--- src/rtl/psram_access_arbiter.sv ---
// Two-requester arbiter for a single PSRAM controller port: display reads take priority, with a
// bounded burst so the MCU is never starved, and a watchdog that aborts accesses that never finish.
module psram_access_arbiter #(
  parameter int unsigned ADDR_WIDTH    = 23,
  parameter int unsigned DATA_WIDTH    = 8,
  parameter int unsigned DISPLAY_BURST = 4,
  parameter int unsigned TIMEOUT       = 255
) (
  input  logic                  system_clock,
  input  logic                  reset,
  // display requester (read only)
  input  logic                  disp_req,
  input  logic [ADDR_WIDTH-1:0] disp_addr,
  output logic                  disp_ack,
  output logic [DATA_WIDTH-1:0] disp_rdata,
  // MCU requester
  input  logic                  mcu_req,
  input  logic                  mcu_we,
  input  logic [ADDR_WIDTH-1:0] mcu_addr,
  input  logic [DATA_WIDTH-1:0] mcu_wdata,
  output logic                  mcu_ack,
  output logic [DATA_WIDTH-1:0] mcu_rdata,
  // psram controller side
  input  logic                  mem_ready,
  output logic                  mem_request,
  output logic                  mem_write,
  output logic [ADDR_WIDTH-1:0] mem_address,
  output logic [DATA_WIDTH-1:0] mem_wdata,
  input  logic                  mem_done,
  input  logic [DATA_WIDTH-1:0] mem_rdata,
  output logic                  timeout_error
);

  localparam int unsigned BurstW = $clog2(DISPLAY_BURST + 1);
  localparam logic [BurstW-1:0] BurstMax = BurstW'(DISPLAY_BURST);
  localparam logic [7:0] WaitLast = 8'(TIMEOUT - 1);

  typedef enum logic [1:0] {
    StIdle,
    StIssue,
    StWait,
    StRespond
  } state_e;

  state_e                state_q, state_d;
  logic                  grant_mcu_q, grant_mcu_d;
  logic                  mem_write_q, mem_write_d;
  logic [ADDR_WIDTH-1:0] mem_address_q, mem_address_d;
  logic [DATA_WIDTH-1:0] mem_wdata_q, mem_wdata_d;
  logic [DATA_WIDTH-1:0] disp_rdata_q, disp_rdata_d;
  logic [DATA_WIDTH-1:0] mcu_rdata_q, mcu_rdata_d;
  logic [BurstW-1:0]     burst_q, burst_d;
  logic [7:0]            wait_q, wait_d;
  logic                  timeout_q, timeout_d;

  logic                  pick_mcu;
  logic                  wait_expired;
  logic                  capture;
  logic [DATA_WIDTH-1:0] capture_data;

  // Display wins ties until it has taken DISPLAY_BURST grants in a row against a waiting MCU.
  assign pick_mcu     = mcu_req && (!disp_req || (burst_q == BurstMax));
  assign wait_expired = (wait_q == WaitLast);

  always_comb begin
    state_d       = state_q;
    grant_mcu_d   = grant_mcu_q;
    mem_write_d   = mem_write_q;
    mem_address_d = mem_address_q;
    mem_wdata_d   = mem_wdata_q;
    burst_d       = burst_q;
    wait_d        = wait_q;
    timeout_d     = timeout_q;
    capture       = 1'b0;
    capture_data  = '0;

    unique case (state_q)
      StIdle: begin
        if (disp_req || mcu_req) begin
          state_d = StIssue;
          if (pick_mcu) begin
            grant_mcu_d   = 1'b1;
            mem_write_d   = mcu_we;
            mem_address_d = mcu_addr;
            mem_wdata_d   = mcu_wdata;
            burst_d       = '0;
          end else begin
            grant_mcu_d   = 1'b0;
            mem_write_d   = 1'b0;
            mem_address_d = disp_addr;
            mem_wdata_d   = '0;
            if (mcu_req && (burst_q != BurstMax)) begin
              burst_d = burst_q + BurstW'(1);
            end
          end
        end
      end
      StIssue: begin
        wait_d = '0;
        if (mem_ready) begin
          state_d = StWait;
        end
      end
      StWait: begin
        if (mem_done) begin
          capture      = 1'b1;
          capture_data = mem_rdata;
          state_d      = StRespond;
        end else if (wait_expired) begin
          // Aborted reads return zero so stale data is never mistaken for a result.
          capture      = 1'b1;
          capture_data = '0;
          timeout_d    = 1'b1;
          state_d      = StRespond;
        end else begin
          wait_d = wait_q + 8'd1;
        end
      end
      StRespond: begin
        state_d = StIdle;
      end
      default: begin
        state_d = StIdle;
      end
    endcase
  end

  always_comb begin
    disp_rdata_d = disp_rdata_q;
    mcu_rdata_d  = mcu_rdata_q;
    if (capture && !mem_write_q) begin
      if (grant_mcu_q) begin
        mcu_rdata_d = capture_data;
      end else begin
        disp_rdata_d = capture_data;
      end
    end
  end

  always_ff @(posedge system_clock) begin
    if (reset) begin
      state_q       <= StIdle;
      grant_mcu_q   <= 1'b0;
      mem_write_q   <= 1'b0;
      mem_address_q <= '0;
      mem_wdata_q   <= '0;
      disp_rdata_q  <= '0;
      mcu_rdata_q   <= '0;
      burst_q       <= '0;
      wait_q        <= '0;
      timeout_q     <= 1'b0;
    end else begin
      state_q       <= state_d;
      grant_mcu_q   <= grant_mcu_d;
      mem_write_q   <= mem_write_d;
      mem_address_q <= mem_address_d;
      mem_wdata_q   <= mem_wdata_d;
      disp_rdata_q  <= disp_rdata_d;
      mcu_rdata_q   <= mcu_rdata_d;
      burst_q       <= burst_d;
      wait_q        <= wait_d;
      timeout_q     <= timeout_d;
    end
  end

  assign mem_request   = (state_q == StIssue) && mem_ready;
  assign disp_ack      = (state_q == StRespond) && !grant_mcu_q;
  assign mcu_ack       = (state_q == StRespond) && grant_mcu_q;
  assign mem_write     = mem_write_q;
  assign mem_address   = mem_address_q;
  assign mem_wdata     = mem_wdata_q;
  assign disp_rdata    = disp_rdata_q;
  assign mcu_rdata     = mcu_rdata_q;
  assign timeout_error = timeout_q;

endmodule

--- config.mk ---
export PLATFORM = asap7
export DESIGN_NAME = psram_access_arbiter
export DESIGN_NICKNAME = d
export VERILOG_FILES = /design/src/rtl/psram_access_arbiter.sv
export SDC_FILE = /design/constraint.sdc
export NUM_CORES = 1
export LEC_CHECK = 0
export ABC_CLOCK_PERIOD_IN_PS = 225
export BUFFER_PORTS_ARGS = -buffer_cell BUFx4_ASAP7_75t_R
export CORE_MARGIN = 0.75
export CORE_UTILIZATION = 53
export CORNER = BC
export CTS_BUF_LIST = BUFx4_ASAP7_75t_R BUFx8_ASAP7_75t_R
export DETAILED_ROUTE_END_ITERATION = 12
export GPL_ROUTABILITY_DRIVEN = 0
export HOLD_SLACK_MARGIN = 15.0
export MAX_ROUTING_LAYER = M5
export PLACE_DENSITY_LB_ADDON = 0.1
export SLEW_MARGIN = 20
export SYNTH_ARGS = -nofsm -noshare
export SYNTH_HDL_FRONTEND = slang
export SYNTH_SLANG_ARGS = --single-unit
--- constraint.sdc ---
# times in ps, capacitances in fF
create_clock -name system_clock -period 225 [get_ports system_clock]
set_input_delay 33.75 -clock system_clock [delete_from_list [all_inputs] [get_ports system_clock]]
set_output_delay 33.75 -clock system_clock [all_outputs]
set_load 5 [all_outputs]
--- asap7_excerpts/config.mk ---
# From asap7/config.mk (excerpt)
# The design's config.mk overrides what is set with ?=.
export DONT_USE_CELLS          = *x1p*_ASAP7* *xp*_ASAP7*
export DONT_USE_CELLS          += SDF* ICG*
export IO_PLACER_H             ?= M4
export IO_PLACER_V             ?= M5
export PLACE_DENSITY ?= 0.60
export MIN_ROUTING_LAYER       ?= M2
export MIN_CLK_ROUTING_LAYER   ?= M4
export MAX_ROUTING_LAYER       ?= M7
--- asap7_excerpts/tech.lef ---
# From asap7/lef/asap7_tech_1x_201209.lef (excerpt)
LAYER M2
  TYPE ROUTING ;
  DIRECTION HORIZONTAL ;
  WIDTH 0.018 ;
  PITCH 0.045 0.036 ;
END M2
LAYER M3
  TYPE ROUTING ;
  DIRECTION VERTICAL ;
  PITCH 0.036 ;
  WIDTH 0.018 ;
END M3
LAYER M4
  TYPE ROUTING ;
  DIRECTION HORIZONTAL ;
  PITCH 0.048 ;
  WIDTH 0.024 ;
END M4
LAYER M5
  TYPE ROUTING ;
  DIRECTION VERTICAL ;
  PITCH 0.048 ;
  WIDTH 0.024 ;
END M5
LAYER M6
  TYPE ROUTING ;
  DIRECTION HORIZONTAL ;
  PITCH 0.064 ;
  WIDTH 0.032 ;
END M6
LAYER M7
  TYPE ROUTING ;
  DIRECTION VERTICAL ;
  PITCH 0.064 ;
  WIDTH 0.032 ;
  TYPE ROUTING ;
  DIRECTION VERTICAL ;
END M7
# From asap7/lef/asap7sc7p5t_28_R_1x_220121a.lef (excerpt)
SITE asap7sc7p5t
  CLASS CORE ;
  SIZE 0.054 BY 0.270 ;
END asap7sc7p5t
--- asap7_excerpts/setRC.tcl ---
# From asap7/setRC.tcl (excerpt)
# kohm/um and fF/um, for estimates until the routed wires are extracted.
set_layer_rc -layer M2 -resistance 4.62311E-02 -capacitance 1.84542E-01
set_layer_rc -layer M3 -resistance 3.63251E-02 -capacitance 1.53955E-01
set_layer_rc -layer M4 -resistance 2.03083E-02 -capacitance 1.89434E-01
set_layer_rc -layer M5 -resistance 1.93005E-02 -capacitance 1.71593E-01
set_layer_rc -layer M6 -resistance 1.18619E-02 -capacitance 1.76146E-01
set_layer_rc -layer M7 -resistance 1.25311E-02 -capacitance 1.47030E-01
set_wire_rc -signal -resistance 3.23151E-02 -capacitance 1.73323E-01
set_wire_rc -clock -resistance 5.13971E-02 -capacitance 1.44549E-01
--- asap7_excerpts/cells.lib ---
/* An excerpt, not the whole library; the values are those that the flow read. It holds, for a
   selection of cell families, the type with the most instances after synthesis of run 1. Some cells
   of the worst setup path after layout of run 1 are included. Delay tables are given for some arcs
   of that path, cut to the rows and columns near its slews and loads. Further tables are examples,
   with their first few index points only. Units and nominal conditions, the same in each file, are
   given once. Everything else is left out. */
/* asap7/lib/NLDM/asap7sc7p5t_INVBUF_RVT_FF_nldm_220122.lib.gz */
library (asap7sc7p5t_INVBUF_RVT_FF_nldm_211120) {
  delay_model : table_lookup;
  capacitive_load_unit (1,ff);
  leakage_power_unit : "1pW";
  time_unit : "1ps";
  voltage_unit : "1V";
  nom_temperature : 0;
  nom_voltage : 0.77;
  operating_conditions (PVT_0P77V_0C) {
    process : 1;
    temperature : 0;
    voltage : 0.77;
  }
  lu_table_template (delay_template_7x7_x1) {
    variable_1 : input_net_transition;
    variable_2 : total_output_net_capacitance;
  }
  cell (BUFx3_ASAP7_75t_R) {
    area : 0.08748;
    pin (Y) {
      direction : output;
      function : "A";
      timing () {
        related_pin : "A";
        timing_sense : positive_unate;
        timing_type : combinational;
        cell_fall (delay_template_7x7_x1) {
          index_1 ("40, 80, 160");
          index_2 ("2.88, 5.76, 11.52");
          values ( \
            "23.1935, 26.0286, 30.9357", \
            "29.7985, 32.795, 37.8172", \
            "38.8452, 42.1467, 47.4446" \
          );
        }
      }
    }
    pin (A) {
      direction : input;
      capacitance : 0.693513;
      rise_capacitance : 0.693366;
      fall_capacitance : 0.693513;
    }
  }
  cell (BUFx4_ASAP7_75t_R) {
    area : 0.10206;
    pin (Y) {
      direction : output;
      function : "A";
      timing () {
        related_pin : "A";
        timing_sense : positive_unate;
        timing_type : combinational;
        cell_rise (delay_template_7x7_x1) {
          index_1 ("5, 10");
          index_2 ("2.88, 5.76, 11.52");
          values ( \
            "17.9418, 20.6091, 25.1072", \
            "19.4929, 22.2241, 26.7628" \
          );
        }
      }
    }
    pin (A) {
      direction : input;
      capacitance : 0.581966;
      rise_capacitance : 0.581966;
      fall_capacitance : 0.581489;
    }
  }
  cell (INVx1_ASAP7_75t_R) {
    area : 0.04374;
    leakage_power () {
      value : 32.6162;
    }
    pin (Y) {
      direction : output;
      function : "!A";
      timing () {
        related_pin : "A";
        timing_sense : negative_unate;
        timing_type : combinational;
        cell_rise (delay_template_7x7_x1) {
          index_1 ("5, 10, 20");
          index_2 ("0.72, 1.44, 2.88");
          values ( \
            "5.14806, 7.10554, 10.9386", \
            "6.61307, 8.77241, 12.5882", \
            "8.68634, 11.5546, 16.0743" \
          );
        }
      }
    }
    pin (A) {
      direction : input;
      capacitance : 0.683716;
      rise_capacitance : 0.683678;
      fall_capacitance : 0.683716;
    }
  }
}
/* asap7/lib/NLDM/asap7sc7p5t_OA_RVT_FF_nldm_211120.lib.gz */
library (asap7sc7p5t_OA_RVT_FF_nldm_211120) {
  cell (OA21x2_ASAP7_75t_R) {
    area : 0.10206;
    leakage_power () {
      value : 118.393;
    }
    pin (Y) {
      direction : output;
      function : "(A1 * B) + (A2 * B)";
    }
    pin (A1) {
      direction : input;
      capacitance : 0.618357;
      rise_capacitance : 0.61012;
      fall_capacitance : 0.618357;
    }
    pin (A2) {
      direction : input;
      capacitance : 0.64849;
      rise_capacitance : 0.64849;
      fall_capacitance : 0.648421;
    }
    pin (B) {
      direction : input;
      capacitance : 0.636321;
      rise_capacitance : 0.636321;
      fall_capacitance : 0.629252;
    }
  }
}
/* asap7/lib/NLDM/asap7sc7p5t_SIMPLE_RVT_FF_nldm_211120.lib.gz */
library (asap7sc7p5t_SIMPLE_RVT_FF_nldm_250407) {
  lu_table_template (delay_template_7x7) {
    variable_1 : input_net_transition;
    variable_2 : total_output_net_capacitance;
  }
  cell (OR3x1_ASAP7_75t_R) {
    area : 0.08748;
    pin (Y) {
      direction : output;
      function : "(A) + (B) + (C)";
      timing () {
        related_pin : "C";
        timing_sense : positive_unate;
        timing_type : combinational;
        cell_fall (delay_template_7x7) {
          index_1 ("5, 10, 20");
          index_2 ("0.72, 1.44");
          values ( \
            "19.7481, 22.3152", \
            "20.6325, 23.1986", \
            "22.3352, 24.8895" \
          );
        }
      }
    }
    pin (A) {
      direction : input;
      capacitance : 0.653695;
      rise_capacitance : 0.653695;
      fall_capacitance : 0.652467;
    }
    pin (B) {
      direction : input;
      capacitance : 0.613187;
      rise_capacitance : 0.60146;
      fall_capacitance : 0.613187;
    }
    pin (C) {
      direction : input;
      capacitance : 0.646268;
      rise_capacitance : 0.633163;
      fall_capacitance : 0.646268;
    }
  }
}
/* asap7/lib/NLDM/asap7sc7p5t_SEQ_RVT_FF_nldm_220123.lib */
library (asap7sc7p5t_SEQ_RVT_FF_nldm_220123) {
  lu_table_template (delay_template_7x7) {
    variable_1 : input_net_transition;
    variable_2 : total_output_net_capacitance;
  }
  power_lut_template (passive_power_template_7x1) {
    variable_1 : input_transition_time;
  }
  cell (DFFHQNx1_ASAP7_75t_R) {
    area : 0.2916;
    leakage_power () {
      value : 150.698;
    }
    pin (QN) {
      direction : output;
      function : "IQN";
      timing () {
        related_pin : "CLK";
        timing_sense : non_unate;
        timing_type : rising_edge;
        cell_fall (delay_template_7x7) {
          index_1 ("10, 20");
          index_2 ("5.76, 11.52, 23.04");
          values ( \
            "51.954, 66.7169, 93.9906", \
            "54.6668, 69.46, 96.7046" \
          );
        }
      }
    }
    pin (CLK) {
      direction : input;
      capacitance : 0.52201;
      rise_capacitance : 0.517449;
      fall_capacitance : 0.52201;
      internal_power () {
        when : "(!D * !QN)";
        fall_power (passive_power_template_7x1) {
          index_1 ("5, 10");
          values ( \
            "0.729938, 0.724046" \
          );
        }
      }
    }
    pin (D) {
      direction : input;
      capacitance : 0.62135;
      rise_capacitance : 0.62135;
      fall_capacitance : 0.619256;
    }
    ff (IQN,IQNN) {
      clocked_on : "CLK";
      next_state : "!D";
    }
  }
}
After elaboration in Yosys (flattened, before gate mapping)
Cells that the tools add are included.
{"block": "op_classes", "bitwise": 2, "mux": 19, "n_addsub": 2, "eq_ne": 11, "reduce_logical": 21}
{"operator": "8-bit 2-to-1 mux", "n": 5}
{"operator": "23-bit 2-to-1 mux", "n": 1}
{"operator": "8-bit one-hot mux with 2 select lines", "n": 1}
{"operator": "3-bit AND reduction", "n": 4}
{"operator": "8-bit by 1-bit adder with 8-bit output (second input constant)", "n": 1}
{"operator": "8-bit equality test (second input constant)", "n": 1}
{"operator": "2-bit 2-to-1 mux", "n": 4}
{"operator": "2-bit != test (second input constant)", "n": 4}
{"operator": "2-bit one-hot mux with 4 select lines", "n": 1}
{"operator": "1-bit logical AND", "n": 6}
{"operator": "3-bit 2-to-1 mux", "n": 2}
{"operator": "3-bit != test (second input constant)", "n": 2}
{"operator": "2-bit AND reduction", "n": 3}
{"operator": "1-bit 2-to-1 mux", "n": 5}
{"operator": "2-bit equality test (second input constant)", "n": 2}
{"operator": "2-bit nonzero test", "n": 2}
{"operator": "3-bit by 1-bit adder with 3-bit output (second input constant)", "n": 1}
{"operator": "3-bit equality test (second input constant)", "n": 1}
{"operator": "1-bit zero test", "n": 3}
{"operator": "2-bit by 1-bit equality test with 1-bit output (second input constant)", "n": 1}
{"operator": "2-bit zero test", "n": 1}
{"operator": "1-bit logical OR", "n": 2}
{"operator": "1-bit inverter", "n": 2}
{"block": "totals", "reg_bits": 63, "elab_cells": 65}

Logic depth before layout (Yosys ltp)
Gate-level depths: netlist of run 1.
{"block": "logic_depth", "word_depth": 6, "depth_mapped": 8}

Worst setup path after synthesis of run 1
OpenSTA, ideal clock, no wires.
{"block": "synth_timing", "path_type": "register to register", "from": "reg wait_q[2]", "to": "reg wait_q[6]", "stages_incl_launch_ff": 5, "path_buffers": 0, "slack_ps": 47.7, "arrival_time_ps": 170.4, "setup_time_ps": 6.9, "cell_sequence": "DFFHQNx1 OR5x1 OR5x1 OA211x2 OA21x2"}
{"block": "synth_via", "elab_chain_len": 4, "elab_cells_between_ends": 7}
{"item": "start: declaration", "line": "53", "rtl": "logic [7:0] wait_q, wait_d;"}
{"item": "start signal: assignment", "line": "161", "rtl": "wait_q <= wait_d;"}
{"item": "8-bit by 1-bit adder with 8-bit output", "line": "116", "rtl": "wait_d = wait_q + 8'd1;"}
{"item": "8-bit 2-to-1 mux", "line": "109", "rtl": "end else if (wait_expired) begin"}
{"item": "8-bit 2-to-1 mux", "line": "105", "rtl": "if (mem_done) begin"}
{"item": "8-bit one-hot mux with 2 select lines", "line": "77", "rtl": "unique case (state_q)"}
Several ways; a longest one is shown, not always the timed one. The select of a mux whose other input is x is not followed.
A chain may end at the register's enable or synchronous reset.

Final worst setup path of run 1
{"block": "layout_timing", "from": "reg state_q[1]", "to": "out mcu_ack"}
{"block": "layout_via", "elab_chain_len": 2}
{"item": "start: declaration", "line": "45", "rtl": "state_e state_q, state_d;"}
{"item": "start signal: assignment", "line": "142", "rtl": "state_q <= StIdle;"}
{"item": "start signal: assignment", "line": "153", "rtl": "state_q <= state_d;"}
{"item": "2-bit equality test", "line": "168", "rtl": "assign mcu_ack = (state_q == StRespond) && grant_mcu_q;"}
{"item": "1-bit logical AND", "line": "168"}
{"item": "end: declaration", "line": "21", "rtl": "output logic mcu_ack,"}
Every way passes these cells.

The excerpt's cells in the synthesized netlist of run 1
{"cell_type": "DFFHQNx1", "n": 63, "total_area_um2": 18.371}
{"cell_type": "INVx1", "n": 59, "total_area_um2": 2.581}
{"cell_type": "OA21x2", "n": 33, "total_area_um2": 3.368}
{"cell_type": "OR3x1", "n": 6, "total_area_um2": 0.525}
{"cell_type": "BUFx3", "n": 2, "total_area_um2": 0.175}
{"cell_type": "types not in the excerpt (22)", "n": 208, "total_area_um2": 20.704}
{"cell_type": "all cells", "n": 371, "total_area_um2": 45.723}

Worst setup path after layout of run 1, arc by arc
Loads are pin plus wire capacitance. Wire resistance can move a delay away from a plain table lookup.
{"block": "layout_path_start", "path_type": "register to output", "launch_clk_at_ps": 44.6}
{"cell_type": "DFFHQNx1", "pins": "CLK to QN", "edges": "rise to fall", "input_wire_delay_ps": 0.0, "input_slew_ps": 14.7, "output_load_fF": 7.57, "arc_delay_ps": 57.5}
{"cell_type": "BUFx3", "pins": "A to Y", "edges": "fall to fall", "input_wire_delay_ps": 0.5, "input_slew_ps": 48.8, "output_load_fF": 4.91, "arc_delay_ps": 26.5}
{"cell_type": "OR3x1", "pins": "C to Y", "edges": "fall to fall", "input_wire_delay_ps": 0.3, "input_slew_ps": 13.2, "output_load_fF": 1.13, "arc_delay_ps": 22.6}
{"cell_type": "INVx1", "pins": "A to Y", "edges": "fall to rise", "input_wire_delay_ps": 0.2, "input_slew_ps": 11.0, "output_load_fF": 0.61, "arc_delay_ps": 6.5}
{"cell_type": "BUFx4", "pins": "A to Y", "edges": "rise to rise", "input_wire_delay_ps": 0.0, "input_slew_ps": 7.1, "output_load_fF": 5.12, "arc_delay_ps": 20.5}
{"block": "layout_path_end", "arrival_time_ps": 179.7, "t_required_ps": 191.2, "slack_ps": 11.6}

==> out/summary.txt, run 1 <==
# IOs = 121
Synth top area share = 0.4018
CTS buffer count = 9
startpoint types = flop
Vias = 3800
Internal Pwr Total = 0.7643 mW
fin crit share = 0.9486
Crit. Startpoint = state_q[1]$_SDFFE_PP0P_
syn_area_per_cell = 0.1232 µm²
Max Fclk = 4685 MHz
crit-path max cell delay = 58 ps
pin count of the biggest net entering global routing = 44
ranking of synthesized cells by area = DFFHQNx1 40%, OA21x2 7.4%, OA211x2 6.4%, OR4x1 5.8%, INVx1 5.6%
Core Area = 84.77 µm²
CTS sink count = 63
antenna cells = 0
sequential share of power = 0.441
detailed-route DRC error count = 0
Final Skew = 2.703 ps
drt first-iter violations = 84
Final Cell Area = 60.77 µm²
Placed Cells = 538
clk slew on worst S/H paths = 16 ps
first-pass GRT wire length = 1.552 mm
post-layout net count = 560
first-pass iteration count of the detailed router = 4
number of port buffers = 120
Final ANT Viol Nets = 0
slowest library cell on the worst path = DFFHQNx1
WP buf/inv = 3
share of layout cells above drive strength 1 = 0.5010
Initial Util = 0.5394
post-synthesis cell type count = 27
CTS H-tree depth = 3
worst IR drop on VDD = 5.124 mV
NetSw = 0.3040 mW
CP delay by family, top = flip-flops
clock share of power = 0.283
Placed Area = 58.45 µm²
Min-Delay Path Class = in2reg
total track usage = 0.1348
Final Non-Filler Cells = 563
Via density = 6.750
setup TNS = 0 ps
RSZ-0062 raised after global routing = no
clock root buffer = BUFx4
minimum clock period = 213.4 ps
Fillers = 449
CTS tree = built
leading area contributor after synthesis = DFFHQNx1
total grt overflow = 0
vias in the first global route = 3632
Ys Warns = 1
Syn Nets = 440
Power Dens Cells = 17580 mW/mm²
Sw Ratio = 0.2846
combinational group share of total power = 0.276
number of core rows = 34
crit end category = primary output
outcome = completed
largest fanout on the critical path = 9
clk buf depth = 2
Worst-Margin Slew = 68.64 ps
r2r startpoint = state_q[1]$_SDFFE_PP0P_
CP Cell Sequence = BUFx3, OR3x1, INVx1, BUFx4
final WL = 967 µm
LEAKAGE = 39.69 nW
Max Slew Vio Count = 0
max-slew headroom at the worst pin = 0.7855
Die Y-Extent = 10.79 µm
total power = 1.068 mW
min-delay src = mcu_wdata[3]
# Post-CTS Setup Buffers = 0
die width = 10.79 µm
Syn-to-layout area delta = 32.91%
DP HPWL = 712.8 µm
Final Hold Viols = 0
Worst EP arrival = 180 ps
Synth Cell Area = 45.72 µm²
critical path data required time = 191 ps
worst setup path class = reg2out
Die ar. = 116.4 µm²
Seq/Total Area, Yosys = 0.4018
Synth Instances = 371
routed length per instance = 1.718 µm
Clock Latency Late Sink = 45 ps
#FFs+latches synth = 63
final setup fails = 0
Max Cap Viol = 0
Core Util, Final = 0.7169
-- logic make-up (layout without fill, tap and decap cells) --
group | count (synthesis) | after routing | synth area share
buffers and inverters | 90 | 214 | 0.1103
xor gates and xnor gates | 3 | 3 | 0.01052
DFF | 63 | 63 | 0.4018
AOI/OAI and AO/OA | 95 | 95 | 0.2223
and+or+nand+nor | 120 | 120 | 0.2551
-- cells in the mapped netlist, drive strengths merged --
library cell / number
OA21: 33
BUF: 30
OR3: 6
NAND2: 4
DFFHQN: 63
OR5: 5
AND5: 16
AOI221: 1
NOR2: 18
AND3: 9
XOR2: 3
NAND3: 1
AND4: 3
OAI21: 7
OR4: 26
AO32: 9
AO21: 18
INV: 60
AND2: 8
OA211: 25
AOI21: 2
OR2: 24
-- final cells by class --
cell class	count	area (µm²)	share of cell area
Clock buffer	12	1.371	0.02255
Clock inverter	3	0.2187	0.003599
Inverter	60	2.639	0.04343
Multi-Input combinational cell	218	22.31	0.3671
Sequential cell	63	18.37	0.3023
Tap cell	68	1.983	0.03263
Timing Repair Buffer	139	13.88	0.2284
-- path summary, 6_finish.rpt --
| kind | to | cells after the start | slack (ps) |
|---|---|---|---|
| hold / removal | mem_wdata[3]$_SDFFE_PP0P_ | 3 | 17 |
| setup / recovery | mcu_ack | 4 | 12 |
| setup reg to reg | mem_address[6]$_SDFFE_PP0P_ | 5 | 38 |
| hold reg to reg | timeout_error$_SDFFE_PP0P_ | 2 | 46 |
-- registers in the layout, summed over array words and instances (netlist names) --
signal         flops
mem_write          1
wait_q             8
mcu_rdata          8
mem_wdata          8
mem_address       23
grant_mcu_q        1
state_q            2
timeout_error      1
disp_rdata         8
burst_q            3
-- routing by layer --
| layer | wire, µm | track usage | share of wire |
|---|---|---|---|
| M2 | 354 | 0.2204 | 0.37 |
| M3 | 453 | 0.2015 | 0.47 |
| M4 | 104 | 0.04174 | 0.11 |
| M5 | 54 | 0.04451 | 0.056 |
| M6 | 0 | - | 0 |
| M7 | 0 | - | 0 |
-- cell usage in the layout (no fill, tap or decap), types with 16 or more instances in the layout --
cell / Yosys / layout
AO21x1: 18 / 18
AND5x1: 16 / 16
OA211x2: 25 / 25
NOR2x1: 18 / 18
DFFHQNx1: 63 / 63
OA21x2: 33 / 33
OR2x2: 24 / 24
INVx1: 59 / 59
OR4x1: 26 / 26
BUFx4: 0 / 130
-- worst min-delay path, delay by kind of cell --
| kind | cells | cell delay (ps) |
|---|---|---|
| buffers and inverters | 2 | 27 |
| AO/OA/AOI/OAI | 1 | 14 |
-- power groups by stage --
| stage | clock [mW] | sequential [mW] | combinational, mW |
|---|---|---|---|
| 6_report | 0.303 | 0.471 | 0.295 |
| 5_1_grt | 0.316 | 0.472 | 0.306 |
| 4_1_cts | 0.305 | 0.471 | 0.295 |
| 3_5_place_dp | 0 | 0.485 | 0.290 |
| 3_3_place_gp | 0 | 0.485 | 0.289 |
| 2_1_floorplan | 0 | 0.482 | 0.202 |
-- per-stage QoR --
stage | hold WS, ps | setup slack, ps
CTS | 15.76 | 11.80
floorplan | 36.38 | 47.68
global placement | 45.51 | 36.54
detailed placement | 45.83 | 37.26
global route | 15.27 | 6.187
finish | 17.16 | 11.57
-- what timing repair did --
action                                 4_1_cts  5_1_grt
endpoints found under the hold margin        9        1
hold buffers                                 9        1
gates resized for setup                      0        0
No activity file was read; power rests on OpenSTA's default activity.
==> inputs of run 2 (changes only) <==
Settings changed: BUFFER_PORTS_ARGS -buffer_cell BUFx4_ASAP7_75t_R to -buffer_cell BUFx2_ASAP7_75t_R, SLEW_MARGIN 20 to 15.
==> run 2 against run 1 <==
Largest power group unchanged. Cell count rose by 3.0%. Critical path type unchanged. Critical path depth unchanged. Non-clock buffer count rose by 16.
==> out/summary.txt, run 2 (same netlist as run 1, synthesis figures left out) <==
outcome = completed
clock root buffer = BUFx4
RSZ-0062 raised after global routing = no
vias in the first global route = 3804
first-pass GRT wire length = 1.608 mm
Core Area = 84.77 µm²
final setup fails = 0
Die ar. = 116.4 µm²
Place WS = 37.78 ps
DP HPWL = 698.4 µm
number of port buffers = 120
slowest library cell on the worst path = DFFHQNx1
share of layout cells above drive strength 1 = 0.5176
routed length per instance = 1.702 µm
LEAKAGE = 36.35 nW
Fillers = 461
Worst-Margin Slew = 73.44 ps
Via density = 6.664
Vias = 3865
max-slew headroom at the worst pin = 0.7705
startpoint types = flop
die width = 10.79 µm
drt first-iter violations = 78
Clock Latency Late Sink = 47 ps
Max Fclk = 4755 MHz
crit end category = primary output
Max Slew Vio Count = 0
# IOs = 121
crit-path max cell delay = 56 ps
Core Util, Final = 0.6883
WP buf/inv = 3
clk buf depth = 2
critical path data required time = 191 ps
total track usage = 0.1383
# Post-CTS Setup Buffers = 0
Final ANT Viol Nets = 0
fin crit share = 0.9346
Max Cap Viol = 0
Final Cell Area = 58.35 µm²
post-layout net count = 576
worst IR drop on VDD = 4.357 mV
minimum clock period = 210.3 ps
setup TNS = 0 ps
CP delay by family, top = flip-flops
total grt overflow = 0
worst setup path class = reg2out
Power Dens Cells = 17690 mW/mm²
first-pass iteration count of the detailed router = 2
Final Hold Viols = 0
Syn-to-layout area delta = 27.61%
number of core rows = 34
leading cell type in the layout, fill and taps excluded = BUFx2
CTS H-tree depth = 3
Initial Util = 0.5394
CTS sink count = 63
antenna cells = 0
Worst EP arrival = 177 ps
CP Cell Sequence = BUFx3, OR3x1, INVx1, BUFx2
CTS tree = built
largest fanout on the critical path = 7
clk slew on worst S/H paths = 17 ps
pin count of the biggest net entering global routing = 44
Die Y-Extent = 10.79 µm
commonest non-fill, non-tap cells in the layout = 146 x BUFx2, 63 x DFFHQNx1, 59 x INVx1
final WL = 987 µm
Final Skew = 2.767 ps
CTS buffer count = 9
final worst setup slack = 14.71 ps
max reg flops = 23
Min-Delay Path Class = in2reg
detailed-route DRC error count = 0
Placed Area = 54.95 µm²
-- run 2: layer usage --
| layer | GRT usage | wire length, µm | up-vias |
|---|---|---|---|
| M4 | 0.04138 | 97 | 70 |
| M2 | 0.2333 | 378 | 1942 |
| M3 | 0.2031 | 447 | 278 |
| M7 | - | 0 | - |
| M5 | 0.04414 | 63 | 0 |
| M1 | - | - | 1575 |
| M6 | - | 0 | 0 |
-- run 2: metrics by stage --
stage | instances | power [mW] | hold slack [ps]
after floorplan | 371 | 0.6840 | 36.38
after global placement | 538 | 0.7431 | 45.58
after detailed placement | 538 | 0.7448 | 45.97
after CTS | 580 | 1.033 | 17.26
after global routing | 580 | 1.058 | 17.05
final | 580 | 1.032 | 17.96
-- run 2: layout make-up --
class	instances	area, µm²	area share
flip-flops and latches	63	18.37	0.3148
repair buffers	155	11.55	0.1979
inverters	60	2.639	0.04523
clock inverters	7	0.5832	0.009995
clock buffers	9	0.9185	0.01574
multi-input cells	218	22.31	0.3823
well taps	68	1.983	0.03398
-- run 2: final timing paths --
| check | startpoint | end | slack, ps | cells after the start |
|---|---|---|---|---|
| worst min register to register | timeout_error$_SDFFE_PP0P_ | timeout_error$_SDFFE_PP0P_ | 46 | 2 |
| worst max register to register | wait_q[2]$_SDFFE_PP0P_ | mcu_rdata[2]$_SDFFE_PP0P_ | 39 | 4 |
| worst max-delay path | state_q[1]$_SDFFE_PP0P_ | mcu_ack | 15 | 4 |
| worst min-delay path | mem_ready | state_q[0]$_SDFFE_PP0P_ | 18 | 4 |
-- run 2: repair_timing --
action / 4_1_cts / 5_1_grt
hold buffers: 26 / 0
endpoints found under the hold margin: 25 / 0
gates resized for setup: 0 / 0
-- run 2: tightest hold or removal path: stages --
cell and delay [ps]:
BUFx2 12, OAI21x1 7, AND3x1 11, AND2x2 12
-- run 2: where the power goes --
group | switching, mW | total (mW) | internal, mW
registers | 0.0121 | 0.470 | 0.458
logic | 0.142 | 0.270 | 0.127
clock network | 0.178 | 0.293 | 0.114
total | 0.333 | 1.03 | 0.700
==> inputs of run 3 (changes only) <==
Settings changed: BUFFER_PORTS_ARGS -buffer_cell BUFx2_ASAP7_75t_R to -buffer_cell BUFx3_ASAP7_75t_R.
==> run 3 against run 2 <==
Core utilization grew 2.0 points. Design area grew 2.9%. Die area unchanged. Fmax increased by 1.7%. Worst setup slack better by 3.5 ps. Power grew 1.3%. Clock skew decreased by 0.27 ps. Clock-buffer cell count increased by 2. Clock power down 3%. Critical path type unchanged. Critical endpoint unchanged. Largest power group unchanged. Highest routed layer unchanged.
==> out/summary.txt, run 3 (same netlist as run 1, synthesis figures left out) <==
outcome = completed
routed length per instance = 1.718 µm
Max Slew Vio Count = 0
minimum clock period = 206.7 ps
post-layout net count = 576
max-slew headroom at the worst pin = 0.7743
vias in the first global route = 3762
die width = 10.79 µm
sequential share of power = 0.450
final WL = 995 µm
reg2reg setup slack = 37 ps
leading cell type in the layout, fill and taps excluded = BUFx3
CTS tree = built
combinational group share of total power = 0.277
total power = 1.046 mW
Worst Hold Path EP = state_q[0]$_SDFFE_PP0P_
Max Fclk = 4837 MHz
critical path data required time = 191 ps
R2R cell count = 4
drt first-iter violations = 118
cts repair resizes = 0
final setup fails = 0
Power Dens Cells = 17410 mW/mm²
Fillers = 473
detailed-route DRC error count = 0
Max Cap Viol = 0
number of port buffers = 120
first-pass GRT wire length = 1.597 mm
pin count of the biggest net entering global routing = 44
Core Area = 84.77 µm²
clk slew on worst S/H paths = 15 ps
wire length on M2 = 374 µm
number of core rows = 34
clock root buffer = BUFx4
clock share of power = 0.273
Min-Delay Path Class = in2reg
Worst EP arrival = 173 ps
commonest non-fill, non-tap cells in the layout = 127 x BUFx3, 63 x DFFHQNx1, 59 x INVx1
total track usage = 0.1396
Die ar. = 116.4 µm²
Worst-Margin Slew = 72.23 ps
WL M4 = 97 µm
worst hold stages = 4
total grt overflow = 0
antenna cells = 0
fin crit share = 0.9189
worst setup path class = reg2out
clk buf depth = 2
Placed Area = 56.70 µm²
Die Y-Extent = 10.79 µm
Vias = 3855
NetSw = 0.3089 mW
# Post-CTS Setup Buffers = 0
Internal Pwr Total = 0.7366 mW
RSZ-0062 raised after global routing = no
first-pass iteration count of the detailed router = 3
Final Cell Area = 60.06 µm²
crit end category = primary output
r2r startpoint = wait_q[2]$_SDFFE_PP0P_
reg2reg end = mcu_rdata[2]$_SDFFE_PP0P_
CTS buffer count = 9
LEAKAGE = 39.30 nW
Final ANT Viol Nets = 0
CTS sink count = 63
Sw Ratio = 0.2955
worst IR drop on VDD = 4.077 mV
startpoint types = flop
max reg flops = 23
Initial Util = 0.5394
Clock Latency Late Sink = 46 ps
setup TNS = 0 ps
share of layout cells above drive strength 1 = 0.5166
Via density = 6.658
Final Hold Viols = 0
min-delay src = mem_ready
Syn-to-layout area delta = 31.35%
Final Skew = 2.494 ps
CTS H-tree depth = 3
DP HPWL = 694.1 µm
# IOs = 121
largest fanout on the critical path = 7
M3 Routed Length = 466 µm
[run 3: metal layers]
layer  track usage  vias up  part of all wire
M7               -        -                 0
M6               -        0                 0
M5         0.04154        0             0.056
M4         0.04245       68             0.097
M3          0.2138      250              0.47
M2          0.2272     1963              0.38
M1               -     1574                 -
[run 3: final cells by class]
| cell class | count | area, µm² | area share |
|---|---|---|---|
| inverters | 60 | 2.639 | 0.04394 |
| repair buffers | 155 | 13.30 | 0.2214 |
| flip-flops and latches | 63 | 18.37 | 0.3059 |
| clock inverters | 4 | 0.2624 | 0.004370 |
| multi-input cells | 218 | 22.31 | 0.3714 |
| clock buffers | 11 | 1.196 | 0.01991 |
| well taps | 68 | 1.983 | 0.03302 |
[run 3: stage by stage]
stage	std cells	hold WS, ps	util	setup WS, ps
after global placement	538	45.94	0.6689	37.89
after CTS	579	16.48	0.7085	18.41
after global routing	579	16.34	0.7085	12.28
after detailed placement	538	46.19	0.6689	35.65
after floorplan	371	36.38	-	47.68
final	579	17.05	0.7085	18.25
[run 3: critical path, cell delays in order, from the launching register on]
cell	delay [ps]
DFFHQNx1	55
BUFx3	26
OR3x1	22
INVx1	7
BUFx3	16
[run 3: worst max path at each step]
stage	cells past startpoint	slack [ps]	startpoint	end
2_1_floorplan	4	48	wait_q[2]$_SDFFE_PP0P_	wait_q[6]$_SDFFE_PP0P_
3_3_place_gp	4	38	wait_q[2]$_SDFFE_PP0P_	mcu_rdata[4]$_SDFFE_PP0P_
3_5_place_dp	4	36	wait_q[2]$_SDFFE_PP0P_	mcu_rdata[5]$_SDFFE_PP0P_
4_1_cts	4	18	state_q[1]$_SDFFE_PP0P_	mcu_ack
5_1_grt	4	12	state_q[1]$_SDFFE_PP0P_	mcu_ack
6_report	4	18	state_q[1]$_SDFFE_PP0P_	mcu_ack
[run 3: repair_timing]
item / 4_1_cts / 5_1_grt
endpoints found under the setup margin: 0 / 0
hold buffers: 26 / 0
hold endpoints to repair: 25 / 0
[run 3: power groups by stage]
stage | combinational, mW | sequential, mW | clock [mW]
finish | 0.289 | 0.471 | 0.285
global route | 0.301 | 0.472 | 0.301
CTS | 0.290 | 0.471 | 0.289
detailed placement | 0.279 | 0.485 | 0
global placement | 0.278 | 0.485 | 0
floorplan | 0.202 | 0.482 | 0
